==> config.mk <==
export PLATFORM = ihp-sg13g2
export DESIGN_NAME = instr_sequencer
export DESIGN_NICKNAME = d
export VERILOG_FILES = /design/src/rtl/risc_pkg.sv /design/src/rtl/op_class_decode.sv /design/src/rtl/instr_sequencer.sv
export SDC_FILE = /design/constraint.sdc
export NUM_CORES = 1
export LEC_CHECK = 0
export BUFFER_PORTS_ARGS = -buffer_cell sg13g2_buf_2
export CAP_MARGIN = 5
export CORE_MARGIN = 20
export CORE_UTILIZATION = 49
export DETAILED_ROUTE_END_ITERATION = 10
export GPL_TIMING_DRIVEN = 0
export MAX_ROUTING_LAYER = Metal4
export PLACE_DENSITY = 0.78
export SLEW_MARGIN = 30
export SYNTH_ARGS = -nofsm -noshare
export SYNTH_HDL_FRONTEND = slang
export SYNTH_SLANG_ARGS = --single-unit
==> constraint.sdc <==
create_clock -name clk -period 1.3 [get_ports clk]
set_clock_uncertainty 0.2 [all_clocks]
set_input_delay 0.065 -clock clk [delete_from_list [all_inputs] [get_ports clk]]
set_output_delay 0.065 -clock clk [all_outputs]
set_load 0.02 [all_outputs]
==> src/rtl/risc_pkg.sv <==
// rtl/risc_pkg.sv - shared opcode, FSM state and opcode class types for the 16-bit RISC core
package risc_pkg;

  typedef enum logic [3:0] {
    OP_LOAD  = 4'd0,  OP_STORE = 4'd1,  OP_ADD   = 4'd2,  OP_SUB   = 4'd3,
    OP_AND   = 4'd4,  OP_OR    = 4'd5,  OP_XOR   = 4'd6,  OP_SHL   = 4'd7,
    OP_SHR   = 4'd8,  OP_MOV   = 4'd9,  OP_CMP   = 4'd10, OP_TST   = 4'd11,
    OP_BR    = 4'd12, OP_ILL13 = 4'd13, OP_ILL14 = 4'd14, OP_HALT  = 4'd15
  } opcode_e;

  typedef enum logic [2:0] {
    S_IDLE   = 3'd0,
    S_FETCH  = 3'd1,
    S_DECODE = 3'd2,
    S_EXEC   = 3'd3,
    S_MEM    = 3'd4,
    S_WB     = 3'd5,
    S_HALT   = 3'd6,
    S_FAULT  = 3'd7
  } state_e;

  typedef enum logic [2:0] {
    CLS_LOAD      = 3'd0,
    CLS_STORE     = 3'd1,
    CLS_ALU_WB    = 3'd2,
    CLS_ALU_FLAGS = 3'd3,
    CLS_BRANCH    = 3'd4,
    CLS_ILLEGAL   = 3'd5,
    CLS_HALT      = 3'd6
  } op_class_e;

endpackage

==> src/rtl/op_class_decode.sv <==
// rtl/op_class_decode.sv - combinational opcode to instruction class mapping
module op_class_decode
  import risc_pkg::*;
(
  input  logic [3:0] opcode,
  output op_class_e  op_class
);

  always_comb begin
    op_class = CLS_ILLEGAL;
    case (opcode_e'(opcode))
      OP_LOAD:  op_class = CLS_LOAD;
      OP_STORE: op_class = CLS_STORE;
      OP_ADD, OP_SUB, OP_AND, OP_OR,
      OP_XOR, OP_SHL, OP_SHR, OP_MOV:
                op_class = CLS_ALU_WB;
      OP_CMP, OP_TST:
                op_class = CLS_ALU_FLAGS;
      OP_BR:    op_class = CLS_BRANCH;
      OP_HALT:  op_class = CLS_HALT;
      default:  op_class = CLS_ILLEGAL;
    endcase
  end

endmodule

==> src/rtl/instr_sequencer.sv <==
// rtl/instr_sequencer.sv - multi-cycle FETCH/DECODE/EXEC/MEM/WB sequencer owning the PC
// Optional MEM wait-state timeout is enabled by defining SEQ_TIMEOUT_EN.
module instr_sequencer
  import risc_pkg::*;
#(
  parameter int              PC_W        = 16,
  parameter logic [PC_W-1:0] RESET_PC    = '0,
  parameter int              MEM_TIMEOUT = 16
) (
  input  logic            clk,
  input  logic            rst_n,
  input  logic            run,
  input  logic            instr_valid,
  input  logic [3:0]      opcode,
  input  logic            branch_taken,
  input  logic [PC_W-1:0] branch_target,
  input  logic            dmem_ready,
  output logic [PC_W-1:0] pc,
  output logic            imem_req,
  output logic            ir_load,
  output logic            alu_en,
  output logic            dmem_req,
  output logic            dmem_we,
  output logic            rf_we,
  output logic            wb_sel,
  output logic [2:0]      state,
  output logic            halted,
  output logic            fault,
  output logic [15:0]     instr_count
);

  state_e          state_q, state_d;
  logic [PC_W-1:0] pc_q, pc_d;
  logic [15:0]     cnt_q, cnt_d;
  op_class_e       op_class;
  logic            retire;
  logic            timeout_hit;

  op_class_decode u_op_class_decode (
    .opcode   (opcode),
    .op_class (op_class)
  );

`ifdef SEQ_TIMEOUT_EN
  logic [15:0] wait_q, wait_d;

  always_comb begin
    wait_d = wait_q;
    if (state_q == S_EXEC)
      wait_d = '0;
    else if (state_q == S_MEM && !dmem_ready)
      wait_d = wait_q + 16'd1;
  end

  // Fires on the MEM cycle whose stall would bring the count to the limit.
  assign timeout_hit = (state_q == S_MEM) && !dmem_ready &&
                       (wait_q == 16'(MEM_TIMEOUT - 1));

  always_ff @(posedge clk) begin
    if (!rst_n) wait_q <= '0;
    else        wait_q <= wait_d;
  end
`else
  assign timeout_hit = (MEM_TIMEOUT < 0);
`endif

  always_comb begin
    state_d = state_q;
    retire  = 1'b0;
    case (state_q)
      S_IDLE:   if (run) state_d = S_FETCH;
      S_FETCH:  if (instr_valid) state_d = S_DECODE;
      S_DECODE: begin
        case (op_class)
          CLS_ILLEGAL: state_d = S_FAULT;
          CLS_HALT:    state_d = S_HALT;
          default:     state_d = S_EXEC;
        endcase
      end
      S_EXEC: begin
        case (op_class)
          CLS_LOAD, CLS_STORE: state_d = S_MEM;
          CLS_ALU_WB:          state_d = S_WB;
          default:             retire  = 1'b1;
        endcase
      end
      S_MEM: begin
        if (dmem_ready) begin
          if (op_class == CLS_STORE) retire  = 1'b1;
          else                       state_d = S_WB;
        end else if (timeout_hit) begin
          state_d = S_FAULT;
        end
      end
      S_WB:     retire = 1'b1;
      default:  state_d = state_q;
    endcase
    if (retire) state_d = run ? S_FETCH : S_IDLE;
  end

  always_comb begin
    pc_d  = pc_q;
    cnt_d = cnt_q;
    if (retire) begin
      // Branch retires in EXEC, the only cycle branch inputs are looked at.
      if (state_q == S_EXEC && op_class == CLS_BRANCH && branch_taken)
        pc_d = branch_target;
      else
        pc_d = pc_q + PC_W'(1);
      cnt_d = cnt_q + 16'd1;
    end
  end

  always_ff @(posedge clk) begin
    if (!rst_n) begin
      state_q <= S_IDLE;
      pc_q    <= RESET_PC;
      cnt_q   <= '0;
    end else begin
      state_q <= state_d;
      pc_q    <= pc_d;
      cnt_q   <= cnt_d;
    end
  end

  assign pc          = pc_q;
  assign instr_count = cnt_q;
  assign state       = state_q;
  assign imem_req    = (state_q == S_FETCH);
  assign ir_load     = (state_q == S_FETCH) && instr_valid;
  assign alu_en      = (state_q == S_EXEC);
  assign dmem_req    = (state_q == S_MEM);
  assign dmem_we     = (state_q == S_MEM) && (op_class == CLS_STORE);
  assign rf_we       = (state_q == S_WB);
  assign wb_sel      = (state_q == S_WB) && (op_class == CLS_LOAD);
  assign halted      = (state_q == S_HALT);
  assign fault       = (state_q == S_FAULT);

endmodule

==> flow_summary.html, run 1 <==
<table>
<tr><th>Metric</th><th>Value</th></tr>
<tr><th colspan="2">Die</th></tr>
<tr><td>Die height</td><td>132 um</td></tr>
<tr><td>Die outline width</td><td>approximately 130 um</td></tr>
<tr><td>Tap Cells</td><td>0</td></tr>
<tr><td>Total die area</td><td>~18,000 um2</td></tr>
<tr><td>Core Footprint</td><td>8010 um2</td></tr>
<tr><td>Number of placement rows</td><td>23</td></tr>
<tr><td>Starting density of the core</td><td>0.523</td></tr>
<tr><td>I/O pin total</td><td>70</td></tr>
<tr><th colspan="2">Critical path</th></tr>
<tr><td>Ordered list of cells on the worst path</td><td>buf_1, nand3b_1, o21ai_1, buf_4, buf_1, o21ai_1, buf_1, xnor2_1, nor2_1</td></tr>
<tr><td>Data arrival time of the critical path</td><td>roughly 1.6 ns</td></tr>
<tr><td>Worst endpoint required time</td><td>between 1 and 1.5 ns</td></tr>
<tr><td>Startpoint of the lowest-slack register-to-register path</td><td>state[1]$_SDFFE_PN0P_</td></tr>
<tr><td>CP most frequent cell</td><td>buf_1</td></tr>
<tr><td>Flop2flop setup slack</td><td>-0.37 ns</td></tr>
<tr><td>Kind of end point of the critical path</td><td>register</td></tr>
<tr><td>FF-to-FF path depth</td><td>9</td></tr>
<tr><td>CP startpoint</td><td>state[1]$_SDFFE_PN0P_</td></tr>
<tr><td>Cell with the largest stage delay on the worst path</td><td>dfrbpq_2</td></tr>
<tr><td>Classification of the worst setup path</td><td>register to register</td></tr>
<tr><td>End point of the critical path</td><td>instr_count[13]$_SDFFE_PN0P_</td></tr>
<tr><td>Largest incremental delay on the critical path</td><td>0.21 ns</td></tr>
<tr><td>Critical path fanouts, max</td><td>7</td></tr>
<tr><td>Setup crit start kind</td><td>register</td></tr>
<tr><td>R2R Path End</td><td>instr_count[13]$_SDFFE_PN0P_</td></tr>
<tr><th colspan="2">Detailed routing</th></tr>
<tr><td>Total routed wire length on the Metal2 layer</td><td>about 7300 um</td></tr>
<tr><td>Max Used Layer</td><td>Metal4</td></tr>
<tr><td>Metal4 Routed Length</td><td>between 1500 and 2000 um</td></tr>
<tr><td>Metal3 Wirelength</td><td>roughly 6000 um</td></tr>
<tr><td>Wire length after detailed routing</td><td>roughly 15,000 um</td></tr>
<tr><td>Total DRC errors in the routed layout</td><td>0</td></tr>
<tr><td>DRT Pass-1 Iters</td><td>4</td></tr>
<tr><td>Routed wire per std cell</td><td>around 30 um</td></tr>
<tr><td>Remaining antenna violation count</td><td>0</td></tr>
<tr><td>First DRT Iteration DRCs</td><td>about 330</td></tr>
<tr><td>Vias</td><td>about 3,200</td></tr>
<tr><td>Number of vias per cell after detailed routing</td><td>around 6.4</td></tr>
<tr><th colspan="2">Synthesis</th></tr>
<tr><td>Area share of the leading cell type in the synthesized netlist</td><td>0.409</td></tr>
<tr><td>Syn Inst Count</td><td>about 290</td></tr>
<tr><td>Syn Std Cell Area</td><td>around 4200 um2</td></tr>
<tr><td>Sequential element share of the synthesized area</td><td>0.409</td></tr>
<tr><td>Leading post-synthesis cells by cell area</td><td>dfrbpq_1 41%, o21ai_1 9.1%, a21oi_1 7.4%</td></tr>
<tr><td>Count leader, synth</td><td>o21ai_1</td></tr>
<tr><td>Synthesis-stage register bit count</td><td>35</td></tr>
<tr><td>Count of yosys warnings during synthesis</td><td>1</td></tr>
<tr><td>Main flop type after synthesis</td><td>dfrbpq_1</td></tr>
<tr><td>Synthesized area per cell</td><td>14.5 um2</td></tr>
<tr><td>Number of distinct library cells after synthesis</td><td>34</td></tr>
<tr><td>Commonest cells post-synth</td><td>42 x o21ai_1, 35 x dfrbpq_1, 34 x a21oi_1</td></tr>
<tr><td>Leading area contributor after synthesis</td><td>dfrbpq_1</td></tr>
<tr><th colspan="2">Worst hold path</th></tr>
<tr><td>Hold WC Path Type</td><td>primary input to register</td></tr>
<tr><td>Launch instance of the worst min-delay path</td><td>dmem_ready</td></tr>
<tr><th colspan="2">Run</th></tr>
<tr><td>Max Cap Violations</td><td>0</td></tr>
<tr><th colspan="2">Power and ir drop</th></tr>
<tr><td>Power Density</td><td>~440 nW/um2</td></tr>
<tr><td>Total chip power</td><td>~3.1 mW</td></tr>
<tr><td>Leakage component of the power</td><td>between 100 and 150 nW</td></tr>
<tr><td>Max rail drop VDD</td><td>0.0121 V</td></tr>
<tr><th colspan="2">Timing</th></tr>
<tr><td>Relative max-transition margin</td><td>0.898</td></tr>
<tr><td>Clock period minus worst slack</td><td>roughly 1.7 ns</td></tr>
<tr><td>Pins over their fanout limit</td><td>0</td></tr>
<tr><td>Unrepaired setup endpoints after global routing</td><td>yes</td></tr>
<tr><td>Worst-case setup margin in the final layout</td><td>-0.366 ns</td></tr>
<tr><td>Hold violation total from the final report</td><td>0</td></tr>
<tr><td>Worst-Margin Slew</td><td>~0.26 ns</td></tr>
<tr><td>Crit share post-route</td><td>1.28</td></tr>
<tr><td>Number of failing setup endpoints in the final timing report</td><td>36</td></tr>
<tr><td>Fin Hold WS</td><td>~0.057 ns</td></tr>
<tr><td>Highest clock rate</td><td>600 MHz</td></tr>
<tr><td>Final Max Slew Viols</td><td>0</td></tr>
<tr><th colspan="2">Clock tree</th></tr>
<tr><td>Longest Clk Path Bufs</td><td>2</td></tr>
<tr><td>Clock Sinks</td><td>35</td></tr>
<tr><td>TritonCTS clock tree</td><td>built</td></tr>
<tr><td>Master cell of the clock root buffer</td><td>buf_4</td></tr>
<tr><td>Worst-Skew Late Latency</td><td>0.23 ns</td></tr>
<tr><td>Clock buffers created by TritonCTS</td><td>9</td></tr>
<tr><td>H-tree levels</td><td>3</td></tr>
<tr><td>Clock-pin slew reported for the worst setup and hold paths after clock tree synthesis</td><td>0.04 ns</td></tr>
<tr><th colspan="2">GRT</th></tr>
<tr><td>First-pass GRT wire length</td><td>about 18,000 um</td></tr>
<tr><td>Grt ovf</td><td>0</td></tr>
<tr><td>All-Layer GR Usage</td><td>0.131</td></tr>
<tr><td>Initial antenna violation count</td><td>0</td></tr>
<tr><td>Largest net degree at the start of global routing</td><td>9</td></tr>
<tr><td>Vias in the first global route</td><td>roughly 2,800</td></tr>
<tr><th colspan="2">Run status</th></tr>
<tr><td>Status</td><td>complete, but fails checks</td></tr>
<tr><td>Violations in the final reports</td><td>negative setup slack</td></tr>
<tr><th colspan="2">Cells and area</th></tr>
<tr><td>Final Instance Area</td><td>7020 um2</td></tr>
<tr><td>Total number of nets in the final design</td><td>516</td></tr>
<tr><td>Fraction of final layout cells with drive strength greater than 1</td><td>0.331</td></tr>
<tr><td>Antenna Cells</td><td>0</td></tr>
<tr><td>P&amp;R area growth vs syn</td><td>67.5%</td></tr>
<tr><th colspan="2">Placement</th></tr>
<tr><td>Dpl hpwl</td><td>approximately 7800 um</td></tr>
<tr><td>Instance area at placement</td><td>approximately 5200 um2</td></tr>
<tr><td>RePlAce Congestion</td><td>0.650</td></tr>
<tr><td>Total of buffers placed on input and output ports</td><td>between 60 and 70</td></tr>
</table>
per-stage QoR:
| stage | utilization | worst slack, ns | TNS, ns | std cells |
|---|---|---|---|---|
| 6_report | 0.876 | -0.366 | -8.58 | 495 |
| 4_1_cts | 0.810 | -0.207 | -5.67 | 475 |
| 3_3_place_gp | 0.641 | -0.336 | -8.57 | 390 |
| 2_1_floorplan | - | -0.166 | -4.12 | 322 |
| 5_1_grt | 0.876 | -0.422 | -10.33 | 495 |
| 3_5_place_dp | 0.655 | -0.669 | -18.05 | 405 |
flip-flops by register name, indices dropped and copies added, names as in the netlist:
signal	flops
state	3
pc	16
instr_count	16
layout make-up:
class	instances	area [um2]
Multi-Input combinational cell	221	2370
Timing Repair Buffer	158	2040
Sequential cell	35	1720
Fill cell	237	994
Buffer	16	388
Tie cell	35	254
Clock buffer	11	145
Inverter	14	76.2
Clock inverter	5	27.2
what timing repair did:
| item | CTS | global route |
|---|---|---|
| pin swaps | 26 | 44 |
| hold buffers | 19 | 0 |
| cloned | 0 | 0 |
| setup buffers | 39 | 24 |
| gates resized for setup | 64 | 49 |
| hold endpoints to repair | 19 | 0 |
| endpoints found under the setup margin | 37 | 38 |
worst max-delay path, delay by kind of cell, from the launching register on:
family	cells	cell delay [ns]
flops	1	0.21
xor+xnor	1	0.10
buf+inv	4	0.50
compound gates	2	0.29
simple gates	2	0.23
worst min path at each step:
stage | to | cells after the start
after global routing | state[2]$_SDFFE_PN0P_ | 5
after detailed placement | pc[0]$_SDFFE_PN0P_ | 3
after floorplan | instr_count[1]$_SDFFE_PN0P_ | 1
after CTS | state[2]$_SDFFE_PN0P_ | 5
final | state[2]$_SDFFE_PN0P_ | 5
after global placement | pc[0]$_SDFFE_PN0P_ | 3
cell families (layout without fill, tap and decap cells):
group | Yosys count | after routing | synth area share
DFF | 35 | 35 | 0.409
muxes | 2 | 2 | 0.00866
other | 1 | 35 | 0.00173
xor gates and xnor gates | 6 | 6 | 0.0208
and+or+nand+nor | 129 | 129 | 0.302
AOI/OAI and AO/OA | 84 | 84 | 0.188
buffers and inverters | 31 | 204 | 0.0702
where the power goes:
group,total [mW],internal (mW),switching [mW]
Clock,0.585,0.283,0.302
Combinational,0.950,0.506,0.444
Sequential,1.55,1.52,0.0355
Total,3.09,2.31,0.781
routing by layer:
| layer | up-vias | GRT usage |
|---|---|---|
| Metal1 | 1428 | - |
| Metal2 | 1491 | 0.241 |
| Metal3 | 257 | 0.139 |
| Metal4 | 0 | 0.0105 |
| Metal5 | - | - |
cells in the final DEF (no fill, tap or decap), drive strengths merged, types with 3 or more instances in the layout:
master	instances
tiehi	35
o21ai	42
nand4	7
and2	17
or3	11
xnor2	5
inv	19
nor2	20
a21oi	34
dfrbpq	35
and4	7
a22oi	3
or2	4
dlygate4sd3	19
nor3	14
nor4	9
buf	166
nand3b	5
nand2	17
a21o	5
nand2b	7
nand3	6
No activity file was read; power rests on OpenSTA's default activity.
==> inputs of run 2 (changes only) <==
- PLACE_DENSITY: 0.78 -> 0.8
==> run 2 against run 1 <==
Net effect:
- the flow still finishes with violations (negative setup slack)
- setup slack improved by 0.050 ns
- critical endpoint is now pc[9]$_SDFFE_PN0P_
- maximum frequency up 3.1%
- highest routed layer unchanged
- global-route usage decreased by 0.96 points
==> flow_summary.html, run 2 (synthesis gave the netlist of run 1 again) <==
<table>
<tr><th>Metric</th><th>Value</th></tr>
<tr><th colspan="2">Run status</th></tr>
<tr><td>Status</td><td>complete, but fails checks</td></tr>
<tr><td>Violations in the final reports</td><td>negative setup slack</td></tr>
<tr><th colspan="2">Timing</th></tr>
<tr><td>Hold violation total from the final report</td><td>0</td></tr>
<tr><td>Pins over their fanout limit</td><td>0</td></tr>
<tr><td>Worst-case setup margin in the final layout</td><td>-0.315 ns</td></tr>
<tr><td>Relative max-transition margin</td><td>0.892</td></tr>
<tr><td>Fin Hold WS</td><td>~0.044 ns</td></tr>
<tr><td>Clock period minus worst slack</td><td>1.62 ns</td></tr>
<tr><td>Worst-Margin Slew</td><td>between 0.2 and 0.3 ns</td></tr>
<tr><td>Crit share post-route</td><td>1.24</td></tr>
<tr><td>Number of failing setup endpoints in the final timing report</td><td>37</td></tr>
<tr><td>Unrepaired setup endpoints after global routing</td><td>yes</td></tr>
<tr><td>Highest clock rate</td><td>~620 MHz</td></tr>
<tr><td>Final Max Slew Viols</td><td>0</td></tr>
<tr><th colspan="2">Die</th></tr>
<tr><td>Total die area</td><td>17,500 um2</td></tr>
<tr><td>Core Footprint</td><td>8010 um2</td></tr>
<tr><td>Number of placement rows</td><td>23</td></tr>
<tr><td>Starting density of the core</td><td>0.523</td></tr>
<tr><td>Die outline width</td><td>between 100 and 150 um</td></tr>
<tr><td>Die height</td><td>between 100 and 150 um</td></tr>
<tr><td>I/O pin total</td><td>70</td></tr>
<tr><td>Tap Cells</td><td>0</td></tr>
<tr><th colspan="2">Critical path</th></tr>
<tr><td>Classification of the worst setup path</td><td>register to register</td></tr>
<tr><td>Data arrival time of the critical path</td><td>approximately 1.5 ns</td></tr>
<tr><td>Setup crit start kind</td><td>register</td></tr>
<tr><td>FF-to-FF path depth</td><td>11</td></tr>
<tr><td>Flop2flop setup slack</td><td>-0.32 ns</td></tr>
<tr><td>Worst endpoint required time</td><td>approximately 1.2 ns</td></tr>
<tr><td>Kind of end point of the critical path</td><td>register</td></tr>
<tr><td>Startpoint of the lowest-slack register-to-register path</td><td>state[1]$_SDFFE_PN0P_</td></tr>
<tr><td>Critical path fanouts, max</td><td>8</td></tr>
<tr><td>R2R Path End</td><td>pc[9]$_SDFFE_PN0P_</td></tr>
<tr><th colspan="2">Clock tree</th></tr>
<tr><td>Longest Clk Path Bufs</td><td>2</td></tr>
<tr><td>Master cell of the clock root buffer</td><td>buf_4</td></tr>
<tr><td>Clock-pin slew reported for the worst setup and hold paths after clock tree synthesis</td><td>~0.040 ns</td></tr>
<tr><td>Clock Sinks</td><td>35</td></tr>
<tr><td>Clock buffers created by TritonCTS</td><td>9</td></tr>
<tr><td>TritonCTS clock tree</td><td>built</td></tr>
<tr><td>Worst-Skew Late Latency</td><td>roughly 0.23 ns</td></tr>
<tr><td>H-tree levels</td><td>3</td></tr>
<tr><th colspan="2">Cells and area</th></tr>
<tr><td>Highest-count cells in the layout ignoring fill and taps</td><td>73 x buf_2, 42 x o21ai_1, 35 x tiehi</td></tr>
<tr><td>Most common cell after layout, fill and taps aside</td><td>buf_2</td></tr>
<tr><td>Fraction of final layout cells with drive strength greater than 1</td><td>0.321</td></tr>
<tr><td>Antenna Cells</td><td>0</td></tr>
<tr><td>Fin util</td><td>0.841</td></tr>
<tr><td>P&amp;R area growth vs syn</td><td>60.8%</td></tr>
<tr><td>Total number of nets in the final design</td><td>~500</td></tr>
<tr><td>Non-Filler Instances</td><td>roughly 470</td></tr>
<tr><td>Final Instance Area</td><td>between 6000 and 7000 um2</td></tr>
<tr><td>Layout filler cell count</td><td>283</td></tr>
<tr><th colspan="2">Placement</th></tr>
<tr><td>Number of placed instances, taps included</td><td>a little over 400</td></tr>
<tr><td>Instance area at placement</td><td>between 5000 and 6000 um2</td></tr>
<tr><td>RePlAce Congestion</td><td>0.669</td></tr>
<tr><td>Total of buffers placed on input and output ports</td><td>68</td></tr>
<tr><td>Dpl hpwl</td><td>~8000 um</td></tr>
<tr><th colspan="2">GRT</th></tr>
<tr><td>All-Layer GR Usage</td><td>0.122</td></tr>
<tr><td>Initial antenna violation count</td><td>0</td></tr>
<tr><td>Vias in the first global route</td><td>between 2,000 and 3,000</td></tr>
<tr><td>Grt ovf</td><td>0</td></tr>
<tr><td>First-pass GRT wire length</td><td>approximately 17,000 um</td></tr>
<tr><td>Largest net degree at the start of global routing</td><td>9</td></tr>
<tr><th colspan="2">Power and ir drop</th></tr>
<tr><td>Power Density</td><td>between 400 and 500 nW/um2</td></tr>
<tr><td>Leakage component of the power</td><td>~150 nW</td></tr>
<tr><td>Max rail drop VDD</td><td>a little under 0.005 V</td></tr>
<tr><th colspan="2">Detailed routing</th></tr>
<tr><td>Wire length after detailed routing</td><td>between 10,000 and 15,000 um</td></tr>
<tr><td>Routed wire per std cell</td><td>~27 um</td></tr>
<tr><td>First DRT Iteration DRCs</td><td>288</td></tr>
<tr><td>Number of vias per cell after detailed routing</td><td>5.99</td></tr>
<tr><td>DRT Pass-1 Iters</td><td>4</td></tr>
<tr><td>Remaining antenna violation count</td><td>0</td></tr>
<tr><td>Vias</td><td>~2,800</td></tr>
<tr><td>Total DRC errors in the routed layout</td><td>0</td></tr>
<tr><th colspan="2">Run</th></tr>
<tr><td>Max Cap Violations</td><td>0</td></tr>
<tr><th colspan="2">Worst hold path</th></tr>
<tr><td>Min-Delay Endpoint</td><td>state[2]$_SDFFE_PN0P_</td></tr>
<tr><td>Launch instance of the worst min-delay path</td><td>dmem_ready</td></tr>
<tr><td>Hold WC Path Type</td><td>primary input to register</td></tr>
<tr><td>Worst hold stages</td><td>5</td></tr>
</table>
[run 2: repair_timing]
action / in CTS / in global routing
hold buffers: 19 / 0
pin swaps: 26 / 34
endpoints found under the setup margin: 37 / 41
hold endpoints to repair: 20 / 0
resized for setup: 73 / 27
setup buffers: 22 / 16
[run 2: power by group]
part / switching (mW) / internal, mW / total [mW]
Sequential: 0.0328 / 1.52 / 1.55
Combinational: 0.402 / 0.466 / 0.869
Clock: 0.275 / 0.265 / 0.540
Total: 0.710 / 2.25 / 2.96
[run 2: critical path, stage by stage, from the launching register on]
cell,delay (ns)
dfrbpq_2,0.20
buf_8,0.07
buf_8,0.06
nand2_2,0.05
nor4_2,0.18
buf_2,0.15
buf_16,0.09
buf_16,0.07
buf_16,0.07
nor2_1,0.05
o21ai_1,0.16
a21oi_1,0.12
[run 2: through the flow]
step                      TNS, ns  power [mW]  setup WS (ns)
after global placement      -8.28        2.11         -0.324
after global routing        -8.20        3.07         -0.352
after CTS                   -6.96        2.88         -0.250
after detailed placement   -18.86        2.15         -0.698
after floorplan             -4.12        1.96         -0.166
final                       -5.89        2.96         -0.315
[run 2: how the worst max path moves through the flow]
stage,start,endpoint,depth (start not counted)
after floorplan,state[1]$_SDFFE_PN0P_,instr_count[6]$_SDFFE_PN0P_,6
final,state[1]$_SDFFE_PN0P_,pc[9]$_SDFFE_PN0P_,11
after CTS,state[1]$_SDFFE_PN0P_,instr_count[9]$_SDFFE_PN0P_,10
after global placement,state[1]$_SDFFE_PN0P_,instr_count[10]$_SDFFE_PN0P_,6
after detailed placement,state[2]$_SDFFE_PN0P_,pc[9]$_SDFFE_PN0P_,9
after global routing,state[1]$_SDFFE_PN0P_,pc[9]$_SDFFE_PN0P_,11
[run 2: metal layers]
layer / vias up / GRT usage / routed length [um]
Metal4: 0 / 0.000538 / 1090
Metal1: 1385 / - / -
Metal2: 1288 / 0.228 / 6320
Metal5: - / - / 0
Metal3: 158 / 0.133 / 5160
[run 2: area by class of cell]
cell class	count	area, um2	share of cell area
clock buffers	9	131	0.0194
tie cells	35	254	0.0377
inverters	14	83.5	0.0124
multi-input cells	221	2360	0.351
flip-flops and latches	35	1720	0.255
clock inverters	5	27.2	0.00404
repair buffers	138	1810	0.268
plain buffers	16	352	0.0522
==> inputs of run 3 (changes only) <==
- CORE_UTILIZATION: 49 -> 55
- CTS_BUF_LIST: default -> sg13g2_buf_2
- GPL_ROUTABILITY_DRIVEN: default -> 0
- PLACE_DENSITY: 0.8 -> 0.85
- clock period: 1.3 -> 1.5 ns (I/O delays scaled with it)
==> run 3 against run 2 <==
Net effect:
- the run still ends with negative setup slack unresolved
- cell count rose by 0.42%
- first-iteration DRC count increased by 18%
- via count is 9.9% higher
- sequential share of layout area is 1.4 points higher
- critical path type unchanged
==> flow_summary.html, run 3 (synthesis gave the netlist of run 1 again) <==
<table>
<tr><th>Metric</th><th>Value</th></tr>
<tr><th colspan="2">Placement</th></tr>
<tr><td>Total of buffers placed on input and output ports</td><td>between 60 and 70</td></tr>
<tr><td>Dpl hpwl</td><td>around 7700 um</td></tr>
<tr><td>Number of placed instances, taps included</td><td>between 400 and 500</td></tr>
<tr><th colspan="2">GRT</th></tr>
<tr><td>Largest net degree at the start of global routing</td><td>9</td></tr>
<tr><td>All-Layer GR Usage</td><td>0.141</td></tr>
<tr><td>First-pass GRT wire length</td><td>between 15,000 and 20,000 um</td></tr>
<tr><td>Grt ovf</td><td>0</td></tr>
<tr><td>Vias in the first global route</td><td>between 2,000 and 3,000</td></tr>
<tr><td>Initial antenna violation count</td><td>0</td></tr>
<tr><th colspan="2">Critical path</th></tr>
<tr><td>R2R Path End</td><td>pc[5]$_SDFFE_PN0P_</td></tr>
<tr><td>FF-to-FF path depth</td><td>10</td></tr>
<tr><td>Classification of the worst setup path</td><td>register to register</td></tr>
<tr><td>CP startpoint</td><td>state[2]$_SDFFE_PN0P_</td></tr>
<tr><td>Kind of end point of the critical path</td><td>register</td></tr>
<tr><td>Setup crit start kind</td><td>register</td></tr>
<tr><td>Flop2flop setup slack</td><td>-0.08 ns</td></tr>
<tr><td>Worst endpoint required time</td><td>about 1.4 ns</td></tr>
<tr><td>Data arrival time of the critical path</td><td>around 1.5 ns</td></tr>
<tr><td>Startpoint of the lowest-slack register-to-register path</td><td>state[2]$_SDFFE_PN0P_</td></tr>
<tr><td>End point of the critical path</td><td>pc[5]$_SDFFE_PN0P_</td></tr>
<tr><td>Critical path fanouts, max</td><td>8</td></tr>
<tr><th colspan="2">Die</th></tr>
<tr><td>Total die area</td><td>16,200 um2</td></tr>
<tr><td>Starting density of the core</td><td>0.580</td></tr>
<tr><td>Number of placement rows</td><td>22</td></tr>
<tr><td>Die outline width</td><td>around 130 um</td></tr>
<tr><td>Core Footprint</td><td>approximately 7200 um2</td></tr>
<tr><td>Tap Cells</td><td>0</td></tr>
<tr><td>I/O pin total</td><td>70</td></tr>
<tr><td>Die height</td><td>roughly 130 um</td></tr>
<tr><th colspan="2">Timing</th></tr>
<tr><td>Number of failing setup endpoints in the final timing report</td><td>19</td></tr>
<tr><td>Final setup TNS</td><td>-0.611 ns</td></tr>
<tr><td>Clock period minus worst slack</td><td>between 1.5 and 2 ns</td></tr>
<tr><td>Relative max-transition margin</td><td>0.863</td></tr>
<tr><td>Final Max Slew Viols</td><td>0</td></tr>
<tr><td>Worst-Margin Slew</td><td>approximately 0.34 ns</td></tr>
<tr><td>Hold violation total from the final report</td><td>0</td></tr>
<tr><td>Crit share post-route</td><td>1.05</td></tr>
<tr><td>Unrepaired setup endpoints after global routing</td><td>yes</td></tr>
<tr><td>Pins over their fanout limit</td><td>0</td></tr>
<tr><td>Highest clock rate</td><td>roughly 630 MHz</td></tr>
<tr><td>Worst-case setup margin in the final layout</td><td>-0.0800 ns</td></tr>
<tr><th colspan="2">Worst hold path</th></tr>
<tr><td>Hold WC Path Type</td><td>register to register</td></tr>
<tr><th colspan="2">Clock tree</th></tr>
<tr><td>H-tree levels</td><td>3</td></tr>
<tr><td>Worst-Skew Late Latency</td><td>approximately 0.25 ns</td></tr>
<tr><td>Clock-pin slew reported for the worst setup and hold paths after clock tree synthesis</td><td>0.07 ns</td></tr>
<tr><td>Clock buffers created by TritonCTS</td><td>9</td></tr>
<tr><td>TritonCTS clock tree</td><td>built</td></tr>
<tr><td>Master cell of the clock root buffer</td><td>buf_2</td></tr>
<tr><td>Longest Clk Path Bufs</td><td>2</td></tr>
<tr><td>Clock Sinks</td><td>35</td></tr>
<tr><th colspan="2">Detailed routing</th></tr>
<tr><td>Vias</td><td>between 3,000 and 4,000</td></tr>
<tr><td>First DRT Iteration DRCs</td><td>between 300 and 400</td></tr>
<tr><td>Number of vias per cell after detailed routing</td><td>around 6.5</td></tr>
<tr><td>Total DRC errors in the routed layout</td><td>0</td></tr>
<tr><td>Wire length after detailed routing</td><td>between 10,000 and 15,000 um</td></tr>
<tr><td>Remaining antenna violation count</td><td>0</td></tr>
<tr><td>Routed wire per std cell</td><td>29.9 um</td></tr>
<tr><td>DRT Pass-1 Iters</td><td>4</td></tr>
<tr><th colspan="2">Cells and area</th></tr>
<tr><td>Total number of nets in the final design</td><td>498</td></tr>
<tr><td>Non-Filler Instances</td><td>between 400 and 500</td></tr>
<tr><td>Layout filler cell count</td><td>~210</td></tr>
<tr><td>Highest-count cells in the layout ignoring fill and taps</td><td>84 x buf_2, 42 x o21ai_1, 35 x tiehi</td></tr>
<tr><td>Most common cell after layout, fill and taps aside</td><td>buf_2</td></tr>
<tr><td>Antenna Cells</td><td>0</td></tr>
<tr><td>P&amp;R area growth vs syn</td><td>52.6%</td></tr>
<tr><td>Fraction of final layout cells with drive strength greater than 1</td><td>0.297</td></tr>
<tr><th colspan="2">Power and ir drop</th></tr>
<tr><td>Power Density</td><td>373 nW/um2</td></tr>
<tr><td>Max rail drop VDD</td><td>approximately 0.0041 V</td></tr>
<tr><td>Leakage component of the power</td><td>between 100 and 150 nW</td></tr>
<tr><th colspan="2">Run status</th></tr>
<tr><td>Status</td><td>complete, but fails checks</td></tr>
<tr><td>Violations in the final reports</td><td>negative setup slack</td></tr>
<tr><th colspan="2">Run</th></tr>
<tr><td>Max Cap Violations</td><td>0</td></tr>
</table>
run 3: cell types whose count changed in the layout (fill, tap and decap cells not counted), moves of 3 or more:
cell / before / now
buf_2: 73 / 84
a21oi_1: 21 / 24
nor3_2: 7 / 2
nor3_1: 7 / 12
a21oi_2: 13 / 10
buf_16: 13 / 3
buf_8: 13 / 18
buf_4: 13 / 7
run 3: report_power, final:
group	total (mW)	internal (mW)	switching (mW)
clock network	0.375	0.129	0.247
registers	1.33	1.30	0.0269
logic	0.676	0.323	0.353
total	2.38	1.76	0.626
run 3: per-stage QoR:
stage	utilization	worst slack (ns)	hold slack, ns	instance area [um2]	power, mW
floorplan	-	0.0114	-0.0385	4440	1.66
global placement	0.699	-0.134	0.0921	5050	1.79
detailed placement	0.714	-0.499	0.0992	5160	1.82
CTS	0.844	-0.0409	0.0967	6090	2.29
global route	0.885	-0.159	0.153	6390	2.45
finish	0.885	-0.0800	0.140	6390	2.38
run 3: cell type report:
| type | instances | area, um2 | area share |
|---|---|---|---|
| multi-input cells | 221 | 2310 | 0.362 |
| flip-flops and latches | 35 | 1720 | 0.269 |
| repair buffers | 140 | 1640 | 0.257 |
| plain buffers | 16 | 276 | 0.0431 |
| tie cells | 35 | 254 | 0.0397 |
| clock buffers | 9 | 81.6 | 0.0128 |
| inverters | 14 | 79.8 | 0.0125 |
| clock inverters | 5 | 27.2 | 0.00426 |
run 3: metal layers:
layer,wire (um),vias up,part of all wire,track usage
Metal5,0,-,0,-
Metal4,1590,0,0.11,0.00651
Metal3,5590,266,0.39,0.137
Metal2,7030,1460,0.49,0.280
Metal1,-,1384,-,-
run 3: critical path, cell delays in order (launching register included):
cell	delay [ns]
dfrbpq_2	0.21
buf_8	0.08
nand3b_1	0.12
o21ai_1	0.15
buf_4	0.15
or2_1	0.11
buf_8	0.10
buf_16	0.07
buf_16	0.07
o21ai_1	0.05
a21oi_1	0.12
run 3: how the worst min path moves through the flow:
stage / from / endpoint / slack, ns / depth (start not counted)
6_report: pc[12]$_SDFFE_PN0P_ / pc[12]$_SDFFE_PN0P_ / 0.14 / 2
3_5_place_dp: branch_target[0] / pc[0]$_SDFFE_PN0P_ / 0.1 / 3
3_3_place_gp: rst_n / instr_count[1]$_SDFFE_PN0P_ / 0.09 / 2
5_1_grt: pc[12]$_SDFFE_PN0P_ / pc[12]$_SDFFE_PN0P_ / 0.15 / 2
2_1_floorplan: rst_n / instr_count[1]$_SDFFE_PN0P_ / -0.04 / 1
4_1_cts: opcode[3] / state[0]$_SDFFE_PN0P_ / 0.1 / 6
run 3: timing repair:
action,in CTS,in global routing
pin swaps,18,21
gates resized for setup,49,33
setup endpoints to repair,35,37
hold endpoints to repair,20,0
setup buffers,27,11
hold buffers,21,0
